--- src/rtl/bias_pwr_seq.sv ---
// Bias generator power sequencer: wake, confirm bias, enable amp then comparator.
// Reverse-order shutdown; sticky fault if bias never appears or collapses.
module bias_pwr_seq #(
    parameter int WAKE_CYCLES    = 16,
    parameter int TIMEOUT_CYCLES = 64,
    parameter int SETTLE_CYCLES  = 8,
    parameter int CNT_W          = 8
) (
    input  logic       clk,
    input  logic       rst,
    input  logic       en_req,
    input  logic       bias_ok,
    output logic       pwdn,
    output logic       amp_en,
    output logic       cmp_en,
    output logic       ready,
    output logic       fault,
    output logic [2:0] state
);

    typedef enum logic [2:0] {
        S_OFF    = 3'd0,
        S_WAKE   = 3'd1,
        S_CHECK  = 3'd2,
        S_SETTLE = 3'd3,
        S_RUN    = 3'd4,
        S_SHUT1  = 3'd5,
        S_SHUT2  = 3'd6,
        S_FAULT  = 3'd7
    } state_t;

    localparam logic [CNT_W-1:0] WAKE_LD = CNT_W'(WAKE_CYCLES - 1);
    localparam logic [CNT_W-1:0] TMO_LD  = CNT_W'(TIMEOUT_CYCLES - 1);
    localparam logic [CNT_W-1:0] SET_LD  = CNT_W'(SETTLE_CYCLES - 1);
    localparam logic [CNT_W-1:0] ONE     = CNT_W'(1);

    state_t           state_q;
    logic [CNT_W-1:0] cnt;
    logic             sync1;
    logic             sync2;
    logic             bok;

    assign bok   = sync2;
    assign state = state_q;

    // Two-flop synchronizer for the asynchronous bias level detector
    always_ff @(posedge clk) begin
        if (rst) begin
            sync1 <= 1'b0;
            sync2 <= 1'b0;
        end else begin
            sync1 <= bias_ok;
            sync2 <= sync1;
        end
    end

    // Sequencer FSM with registered outputs; counter only loaded or decremented when nonzero
    always_ff @(posedge clk) begin
        if (rst) begin
            state_q <= S_OFF;
            cnt     <= '0;
            pwdn    <= 1'b1;
            amp_en  <= 1'b0;
            cmp_en  <= 1'b0;
            ready   <= 1'b0;
            fault   <= 1'b0;
        end else begin
            case (state_q)
                S_OFF: begin
                    if (en_req) begin
                        state_q <= S_WAKE;
                        pwdn    <= 1'b0;
                        cnt     <= WAKE_LD;
                    end
                end
                S_WAKE: begin
                    if (!en_req) begin
                        state_q <= S_OFF;
                        pwdn    <= 1'b1;
                        amp_en  <= 1'b0;
                    end else if (cnt == '0) begin
                        state_q <= S_CHECK;
                        cnt     <= TMO_LD;
                    end else begin
                        cnt <= cnt - ONE;
                    end
                end
                S_CHECK: begin
                    if (!en_req) begin
                        state_q <= S_OFF;
                        pwdn    <= 1'b1;
                        amp_en  <= 1'b0;
                    end else if (bok) begin
                        state_q <= S_SETTLE;
                        amp_en  <= 1'b1;
                        cnt     <= SET_LD;
                    end else if (cnt == '0) begin
                        state_q <= S_FAULT;
                        pwdn    <= 1'b1;
                        amp_en  <= 1'b0;
                        fault   <= 1'b1;
                    end else begin
                        cnt <= cnt - ONE;
                    end
                end
                S_SETTLE: begin
                    if (!bok) begin
                        state_q <= S_FAULT;
                        pwdn    <= 1'b1;
                        amp_en  <= 1'b0;
                        fault   <= 1'b1;
                    end else if (!en_req) begin
                        state_q <= S_OFF;
                        pwdn    <= 1'b1;
                        amp_en  <= 1'b0;
                    end else if (cnt == '0) begin
                        state_q <= S_RUN;
                        cmp_en  <= 1'b1;
                        ready   <= 1'b1;
                    end else begin
                        cnt <= cnt - ONE;
                    end
                end
                S_RUN: begin
                    if (!bok) begin
                        state_q <= S_FAULT;
                        pwdn    <= 1'b1;
                        amp_en  <= 1'b0;
                        cmp_en  <= 1'b0;
                        ready   <= 1'b0;
                        fault   <= 1'b1;
                    end else if (!en_req) begin
                        state_q <= S_SHUT1;
                        cmp_en  <= 1'b0;
                        ready   <= 1'b0;
                    end
                end
                S_SHUT1: begin
                    state_q <= S_SHUT2;
                    amp_en  <= 1'b0;
                end
                S_SHUT2: begin
                    state_q <= S_OFF;
                    pwdn    <= 1'b1;
                end
                S_FAULT: begin
                    if (!en_req) begin
                        state_q <= S_OFF;
                        fault   <= 1'b0;
                    end
                end
                default: begin
                    state_q <= S_OFF;
                    pwdn    <= 1'b1;
                    amp_en  <= 1'b0;
                    cmp_en  <= 1'b0;
                    ready   <= 1'b0;
                    fault   <= 1'b0;
                end
            endcase
        end
    end

endmodule

--- config.mk ---
export PLATFORM = ihp-sg13g2
export DESIGN_NAME = bias_pwr_seq
export DESIGN_NICKNAME = d
export VERILOG_FILES = /design/src/rtl/bias_pwr_seq.sv
export SDC_FILE = /design/constraint.sdc
export NUM_CORES = 1
export LEC_CHECK = 0
export BUFFER_PORTS_ARGS = -buffer_cell sg13g2_buf_1
export CAP_MARGIN = 20
export CORE_MARGIN = 24
export CORE_UTILIZATION = 40
export DETAILED_ROUTE_END_ITERATION = 6
export GPL_TIMING_DRIVEN = 0
export MAX_ROUTING_LAYER = Metal4
export PLACE_DENSITY = 0.7
export SLEW_MARGIN = 40
export SYNTH_ARGS = -nofsm -noshare
export SYNTH_HDL_FRONTEND = slang
export SYNTH_SLANG_ARGS = --single-unit
--- constraint.sdc ---
create_clock -name clk -period 1.5 [get_ports clk]
set_input_delay 0.375 -clock clk [delete_from_list [all_inputs] [get_ports clk]]
set_output_delay 0.375 -clock clk [all_outputs]
set_load 0.005 [all_outputs]
==> results of run 1 <==
## kinds of logic (layout without fill, tap and decap cells)
family / count (synthesis) / in the layout / synth area share (%)
DFF: 17 / 17 / 38.4
buffers and inverters: 19 / 46 / 6.87
and+or+nand+nor: 76 / 76 / 31.4
AOI/OAI and AO/OA: 41 / 41 / 20.1
xor gates and xnor gates: 3 / 3 / 2.01
other: 1 / 17 / 0.335
muxes: 1 / 1 / 0.838
## metal layers
metal / track usage [%] / part of all wire [%]
Metal5: - / 0
Metal4: 0 / 4.7
Metal3: 7.04 / 46
Metal2: 11.1 / 49
## synth_stat cells, drive strengths merged
cell type / count / area, um2
xnor2: 2 / 29.0
a21oi: 16 / 151
nand2b: 13 / 118
nor2: 10 / 72.6
and2: 5 / 47.2
buf: 12 / 109
dfrbpq: 17 / 833
and3: 1 / 12.7
nor3: 9 / 96.2
nand2: 16 / 116
mux2: 1 / 18.1
o21ai: 12 / 109
a22oi: 3 / 32.5
a21o: 1 / 12.7
nand4: 1 / 10.9
nor4: 3 / 32.7
a221oi: 9 / 131
or3: 1 / 12.7
inv: 7 / 39.9
nand3b: 1 / 12.7
tiehi: 1 / 7.26
nor2b: 10 / 94.3
nand3: 6 / 54.4
xor2: 1 / 14.5
## sequential cells by signal, summed over array words and instances, names as in the netlist
register,cells
cnt,8
state,3
amp_en,1
bok,1
fault,1
pwdn,1
ready,1
sync1,1
## worst min-delay path by stage
stage	from	endpoint	slack, ns	cells after the start
global placement	sync1$_SDFF_PP0_	bok$_SDFF_PP0_	0.25	1
global route	sync1$_SDFF_PP0_	bok$_SDFF_PP0_	0.27	1
floorplan	sync1$_SDFF_PP0_	bok$_SDFF_PP0_	0.25	1
CTS	sync1$_SDFF_PP0_	bok$_SDFF_PP0_	0.26	1
finish	sync1$_SDFF_PP0_	bok$_SDFF_PP0_	0.26	1
detailed placement	sync1$_SDFF_PP0_	bok$_SDFF_PP0_	0.25	1
## area by class of cell
type,instances,area [um2]
Buffer,12,109
Clock buffer,5,72.6
Clock inverter,3,16.3
Fill cell,308,2490
Inverter,7,39.9
Multi-Input combinational cell,121,1180
Sequential cell,17,833
Tie cell,17,123
Timing Repair Buffer,19,138
## power by group
| group | switching, mW | internal, mW |
|---|---|---|
| Clock | 0.112 | 0.128 |
| Combinational | 0.299 | 0.223 |
| Sequential | 0.0315 | 0.701 |
| Total | 0.442 | 1.05 |
## metrics by stage
step / utilization (%) / cells / hold WS [ns] / power (mW)
after floorplan: - / 174 / 0.246 / 1.12
after global placement: 47.1 / 184 / 0.250 / 1.22
after detailed placement: 48.4 / 193 / 0.253 / 1.25
after CTS: 50.2 / 201 / 0.264 / 1.50
after global routing: 50.2 / 201 / 0.274 / 1.59
final: 50.2 / 201 / 0.261 / 1.49
==> out/results.tsv, run 1 <==
metric	value	unit
status	finished clean	
Worst slew margin	89.0	%
port bufs	10	
Post CTS Setup Buffer Count	0	
WP buf/inv	2	
LEAKAGE	163	nW
Setup crit end	state[1]$_SDFFE_PP0P_	
diode count	0	
crit path time final	1.40	ns
first-pass GRT wire length	7.29	mm
routed length on Metal2	2.09	mm
total core area	0.00500	mm2
period utilisation layout	93.7	%
later-pin clock latency in the skew report	0.19	ns
clk buf depth	2	
share of layout cells above drive strength 1	7.46	%
Fin. Hold Viols	0	
CP peak stage delay	0.20	ns
Root Buffer	buf_4	
commonest non-fill, non-tap cell in the layout	buf_1	
largest net degree at the start of global routing	9	
final antenna-violating net count	0	
Num CTS Buffers	5	
Clock transition at path regs	0.04	ns
gr ovfl total	0	
CP max FO	8	
DRC viols	0	
Area Growth Syn to Fin	15.8	%
f_max	712	MHz
CTS tree	built	
DR pass1 iterations	4	
initial antenna violation count	0	
via count	1225	
CP Launch Type	flip-flop	
CP required	1.58	ns
setup ws final	0.0952	ns
WL final	4.23	mm
post_cts resized	0	
Pins Over Slew Limit	0	
WL Metal4	198	um
cells along the critical path	buf_8, buf_1, nor2b_2, xnor2_1, and2_2, a221oi_1, mux2_1	
Yosys reg bits	17	
# setup viols final	0	
Clock Sinks	17	
Crit. End Element	flip-flop	
WL/cell	21.0	um
Worst path slowest cell	dfrbpq_1	
max cap viols	0	
# hold bufs at CTS	0	
initial cell density of the core	43.4	%
Sum Neg Setup Slack	0	ns
GRT Overall Usage	6.13	%
Die Y	122	um
VDD IR max	3750	uV
post-DP HPWL	3.27	mm
vias in the first global route	1260	
Top Ports	12	
Post-Syn Area	0.00217	mm2
crit path kind	flip-flop to flip-flop	
die area	0.0148	mm2
Synth Warn #	1	
Crit path max-delay family	simple AND/OR/NAND/NOR gates	
R2R setup slack	0.1	ns
Avg Cell Area, Syn	13.7	um2
GPL Wtd Cong	0.561	
most frequent cells in the layout	27 x buf_1, 17 x dfrbpq_1, 17 x tiehi, 16 x nand2_1, 15 x a21oi_1	
R2R depth	7	
DP Area	0.00242	mm2
1st-iter DRT viols	169	
Row Count	18	
r2r endpoint	state[1]$_SDFFE_PP0P_	
sequential fraction of the synthesis area	38.4	%
Layout Nets	204	
Layout Skew	0.00745	ns
crit path launch	state[1]$_SDFFE_PP0P_	
final instance area	0.00251	mm2
dpl ws	0.0423	ns
H-Tree Depth	2	
Die Wd	122	um
count of cell instances traversed by the critical path	7	
pins over their fanout limit	0	
P per Cell Area	596	mW/mm2
Yosys cell types	31	
Tapcells	0	
Metal3 routed WL	1.95	mm
reg2reg start	state[1]$_SDFFE_PP0P_	
Worst Path Arrival	1.48	ns
RSZ-0062 raised after global routing	false	
Hold Path Class	flip-flop to flip-flop	
Avg Vias per Cell	6.09	
Post-Syn Instances	158	
measured slew at the worst slew-check pin	0.277	ns
Note: power is estimated with default switching activity, not from simulation.
==> run 2: changes to the inputs <==
--- a/config.mk
+++ b/config.mk
@@ -11,8 +11,7 @@
 export CORE_UTILIZATION = 40
 export DETAILED_ROUTE_END_ITERATION = 6
 export GPL_TIMING_DRIVEN = 0
-export MAX_ROUTING_LAYER = Metal4
-export PLACE_DENSITY = 0.7
+export PLACE_DENSITY_LB_ADDON = 0.2
 export SLEW_MARGIN = 40
 export SYNTH_ARGS = -nofsm -noshare
 export SYNTH_HDL_FRONTEND = slang
==> run 2 against run 1 <==
  * Sequential share of layout area did not move
  * Setup slack improved by 0.012 ns
  * Cell count did not move
  * Fmax rose by 0.87%
  * Combinational power barely moved
  * Clock skew rose by 0.0017 ns
  * Non-clock buffer count did not move
  * Via count fell by 0.24%
  * Largest cell class unchanged
  * First-iteration DRC count fell by 8.3%
  * Die area did not move
  * Utilization did not move
  * Sequential cell count did not move
==> out/results.tsv, run 2 (synthesized netlist as in run 1, its figures left out) <==
metric	value	unit
Tapcells	0	
Clock transition at path regs	0.05	ns
GPL Wtd Cong	0.459	
Worst Path Arrival	1.47	ns
Hold Slack	0.263	ns
Root Buffer	buf_4	
Worst slew margin	89.6	%
max cap viols	0	
Top reg by flops	cnt	
crit path time final	1.39	ns
DR pass1 iterations	4	
RSZ-0062 raised after global routing	false	
VDD IR max	3090	uV
total core area	0.00500	mm2
Layout Skew	0.00915	ns
Clock Sinks	17	
crit path launch	state[1]$_SDFFE_PP0P_	
later-pin clock latency in the skew report	0.19	ns
max reg flops	8	
f_max	718	MHz
Fin. Hold Viols	0	
WL final	4.31	mm
hold_sp	sync1$_SDFF_PP0_	
measured slew at the worst slew-check pin	0.260	ns
CP peak stage delay	0.20	ns
routed length on Metal2	2.21	mm
DRC viols	0	
WL Metal4	242	um
period utilisation layout	92.9	%
GRT Overall Usage	4.41	%
port bufs	10	
Hold Path Class	flip-flop to flip-flop	
post_cts resized	0	
final antenna-violating net count	0	
commonest non-fill, non-tap cell in the layout	buf_1	
gr ovfl total	0	
Post CTS Setup Buffer Count	0	
reg2reg start	state[1]$_SDFFE_PP0P_	
CP required	1.58	ns
diode count	0	
Num CTS Buffers	5	
Area Growth Syn to Fin	15.8	%
H-Tree Depth	2	
largest net degree at the start of global routing	9	
pins over their fanout limit	0	
most frequent cells in the layout	27 x buf_1, 17 x dfrbpq_1, 17 x tiehi, 16 x nand2_1, 15 x a21oi_1	
Layout Nets	204	
WL/cell	21.4	um
LEAKAGE	162	nW
die area	0.0148	mm2
Die Y	122	um
post-DP HPWL	3.38	mm
Worst path slowest cell	dfrbpq_1	
# hold bufs at CTS	0	
Final Power	1.49	mW
Sum Neg Setup Slack	0	ns
CP Launch Type	flip-flop	
Die Wd	122	um
first-pass GRT wire length	7.30	mm
cells along the critical path	buf_8, buf_1, nor2b_2, xnor2_1, and2_2, a221oi_1, mux2_1	
Pins Over Slew Limit	0	
clk buf depth	2	
# setup viols final	0	
initial antenna violation count	0	
initial cell density of the core	43.4	%
Avg Vias per Cell	6.08	
Top Ports	12	
vias in the first global route	1223	
Crit. End Element	flip-flop	
Metal3 routed WL	1.85	mm
via count	1222	
Row Count	18	
CP max FO	8	
P per Cell Area	595	mW/mm2
share of layout cells above drive strength 1	7.46	%
status	finished clean	
1st-iter DRT viols	155	
CTS tree	built	
crit path kind	flip-flop to flip-flop	
run 2: area by class of cell:
cell class	instances	area, um2
buffer	12	109
inverter	7	39.9
timing repair buffer	19	138
fill	313	2490
clock buffer	5	72.6
clock inverter	3	16.3
multi-input combinational	121	1180
sequential	17	833
tie	17	123
run 2: power breakdown:
part	total [mW]	switching, mW	internal, mW
Sequential	0.731	0.0307	0.701
Combinational	0.522	0.299	0.223
Clock	0.239	0.111	0.128
Total	1.49	0.440	1.05
run 2: final timing paths:
path | endpoint | slack [ns] | depth (start not counted)
min | bok$_SDFF_PP0_ | 0.26 | 1
min reg2reg | bok$_SDFF_PP0_ | 0.26 | 1
max reg2reg | state[1]$_SDFFE_PP0P_ | 0.11 | 7
max | state[1]$_SDFFE_PP0P_ | 0.11 | 7
run 2: metrics by stage:
step	area, um2	cells	utilization [%]	worst slack [ns]
CTS	2510	201	50.2	0.108
finish	2510	201	50.2	0.107
detailed placement	2420	193	48.4	0.0466
global placement	2360	184	47.1	0.0561
floorplan	2280	174	-	0.385
global route	2510	201	50.2	0.00214
run 2: critical path: cells and delay by family (launching register included):
kind	cells	cell delay (ns)
buffers and inverters	2	0.23
and+or+nand+nor	2	0.35
xor gates and xnor gates	1	0.14
DFF	1	0.20
AOI/OAI and AO/OA	1	0.16
muxes	1	0.20
run 2: per-layer routing:
metal   part of all wire, %  vias to the layer above  track usage [%]
Metal5                    0                        -                0
Metal4                  5.6                        0                0
Metal3                   43                       48             6.94
Metal2                   51                      541             11.2
Metal1                    -                      633                -
==> run 3: changes to the inputs <==
--- a/config.mk
+++ b/config.mk
@@ -8,10 +8,11 @@
 export BUFFER_PORTS_ARGS = -buffer_cell sg13g2_buf_1
 export CAP_MARGIN = 20
 export CORE_MARGIN = 24
-export CORE_UTILIZATION = 40
+export CORE_UTILIZATION = 35
 export DETAILED_ROUTE_END_ITERATION = 6
 export GPL_TIMING_DRIVEN = 0
 export PLACE_DENSITY_LB_ADDON = 0.2
+export REMOVE_ABC_BUFFERS = 1
 export SLEW_MARGIN = 40
 export SYNTH_ARGS = -nofsm -noshare
 export SYNTH_HDL_FRONTEND = slang
==> run 3 against run 2 <==
  * Combinational power is 4.8% lower
  * Power is 0.78% lower
  * Clock skew is 0.0013 ns higher
  * Die area is 8.5% higher
  * Critical path type is now input pin to flip-flop
==> out/results.tsv, run 3 (synthesized netlist as in run 1, its figures left out) <==
metric	value	unit
diode count	0	
Clock transition at path regs	0.04	ns
Clock Sinks	17	
CTS tree	built	
Post CTS Setup Buffer Count	0	
crit path time final	1.35	ns
Worst Path Arrival	1.42	ns
Final Power	1.48	mW
via count	1207	
largest net degree at the start of global routing	9	
RSZ-0062 raised after global routing	false	
clk buf depth	2	
Util after Layout	41.8	%
hold endpoint	bok$_SDFF_PP0_	
period utilisation layout	90.1	%
Worst Hold Depth	1	
post-DP HPWL	3.26	mm
dpl ws	-0.0517	ns
Metal3 routed WL	1.91	mm
Pins Over Slew Limit	0	
Die Y	127	um
port bufs	11	
post_cts resized	0	
DR pass1 iterations	4	
Worst path slowest cell	nor2b_1	
Row Count	20	
max reg flops	8	
reg2reg start	state[0]$_SDFFE_PP0P_	
Top reg by flops	cnt	
# setup viols final	0	
CP Launch Type	input pin	
initial antenna violation count	0	
cells along the critical path	buf_1, buf_1, nor2b_1, o21ai_1, nor4_1, xor2_1, and2_1	
VDD IR max	2700	uV
CP peak stage delay	0.22	ns
CP required	1.57	ns
hold_sp	sync1$_SDFF_PP0_	
LEAKAGE	219	nW
P per Cell Area	599	mW/mm2
# hold bufs at CTS	0	
Worst slew margin	91.0	%
status	finished clean	
pins over their fanout limit	0	
Root Buffer	buf_4	
Top Ports	12	
Layout Skew	0.0105	ns
DRC viols	0	
Avg Vias per Cell	6.07	
Area Growth Syn to Fin	14.2	%
total core area	0.00591	mm2
GRT Overall Usage	3.99	%
WL/cell	21.6	um
r2r endpoint	state[1]$_SDFFE_PP0P_	
CP max FO	8	
R2R depth	6	
setup ws final	0.149	ns
vias in the first global route	1162	
Die Wd	127	um
Hold Path Class	flip-flop to flip-flop	
Num CTS Buffers	5	
first-pass GRT wire length	7.15	mm
Fin. Hold Viols	0	
R2R setup slack	0.18	ns
Layout Nets	202	
Crit path top cell by count	buf_1	
1st-iter DRT viols	147	
initial cell density of the core	36.6	%
routed length on Metal2	2.16	mm
final antenna-violating net count	0	
WL Metal4	219	um
share of layout cells above drive strength 1	5.53	%
crit path kind	input pin to flip-flop	
die area	0.0160	mm2
measured slew at the worst slew-check pin	0.225	ns
WL final	4.29	mm
commonest non-fill, non-tap cell in the layout	buf_1	
H-Tree Depth	2	
gr ovfl total	0	
Crit. End Element	flip-flop	
most frequent cells in the layout	29 x buf_1, 17 x dfrbpq_1, 17 x tiehi, 16 x nand2_1, 15 x a21oi_1	
later-pin clock latency in the skew report	0.19	ns
f_max	740	MHz
GPL Wtd Cong	0.461	
max cap viols	0	
Tapcells	0	
-- run 3: changes by cell type in the layout (fill, tap and decap cells not counted) --
cell	change
buf_1	+2
buf_2	-3
buf_8	-1
-- run 3: layer usage --
layer	part of all wire [%]	track usage, %	up-vias
Metal5	0	0	-
Metal4	5.1	0.264	0
Metal3	44	6.14	41
Metal2	50	10.0	540
Metal1	-	-	626
-- run 3: power by group --
group / internal (mW) / total, mW / switching, mW
Clock: 0.129 / 0.251 / 0.122
Sequential: 0.700 / 0.734 / 0.0332
Combinational: 0.204 / 0.497 / 0.292
-- run 3: final cells by class --
class / count / area (um2)
Multi-Input combinational cell: 121 / 1180
Sequential cell: 17 / 833
Clock buffer: 5 / 72.6
Inverter: 7 / 39.9
Tie cell: 17 / 123
Clock inverter: 3 / 16.3
Fill cell: 400 / 3440
Timing Repair Buffer: 29 / 210
-- run 3: stage by stage --
stage                     std cells  area, um2  hold slack, ns  setup TNS, ns
after floorplan                 162       2170           0.243              0
after global placement          173       2250           0.249         -0.106
after detailed placement        188       2360           0.251        -0.0517
after CTS                       196       2450           0.262              0
after global routing            199       2470           0.267              0
final                           199       2470           0.260              0
-- run 3: worst max-delay path: cells and delay by family --
| family | cells | cell delay, ns |
|---|---|---|
| AND/OR/NAND/NOR | 3 | 0.52 |
| AO/OA/AOI/OAI | 1 | 0.16 |
| XOR/XNOR | 1 | 0.15 |
| buffers and inverters | 2 | 0.22 |
-- run 3: worst max-delay path by stage --
| stage | from | endpoint | slack, ns |
|---|---|---|---|
| 5_1_grt | en_req | cnt[5]$_SDFFE_PP0P_ | 0.03 |
| 2_1_floorplan | state[1]$_SDFFE_PP0P_ | state[1]$_SDFFE_PP0P_ | 0.29 |
| 6_report | en_req | cnt[5]$_SDFFE_PP0P_ | 0.15 |
| 3_5_place_dp | en_req | cnt[5]$_SDFFE_PP0P_ | -0.05 |
| 4_1_cts | en_req | cnt[5]$_SDFFE_PP0P_ | 0.14 |
| 3_3_place_gp | en_req | cnt[5]$_SDFFE_PP0P_ | -0.11 |
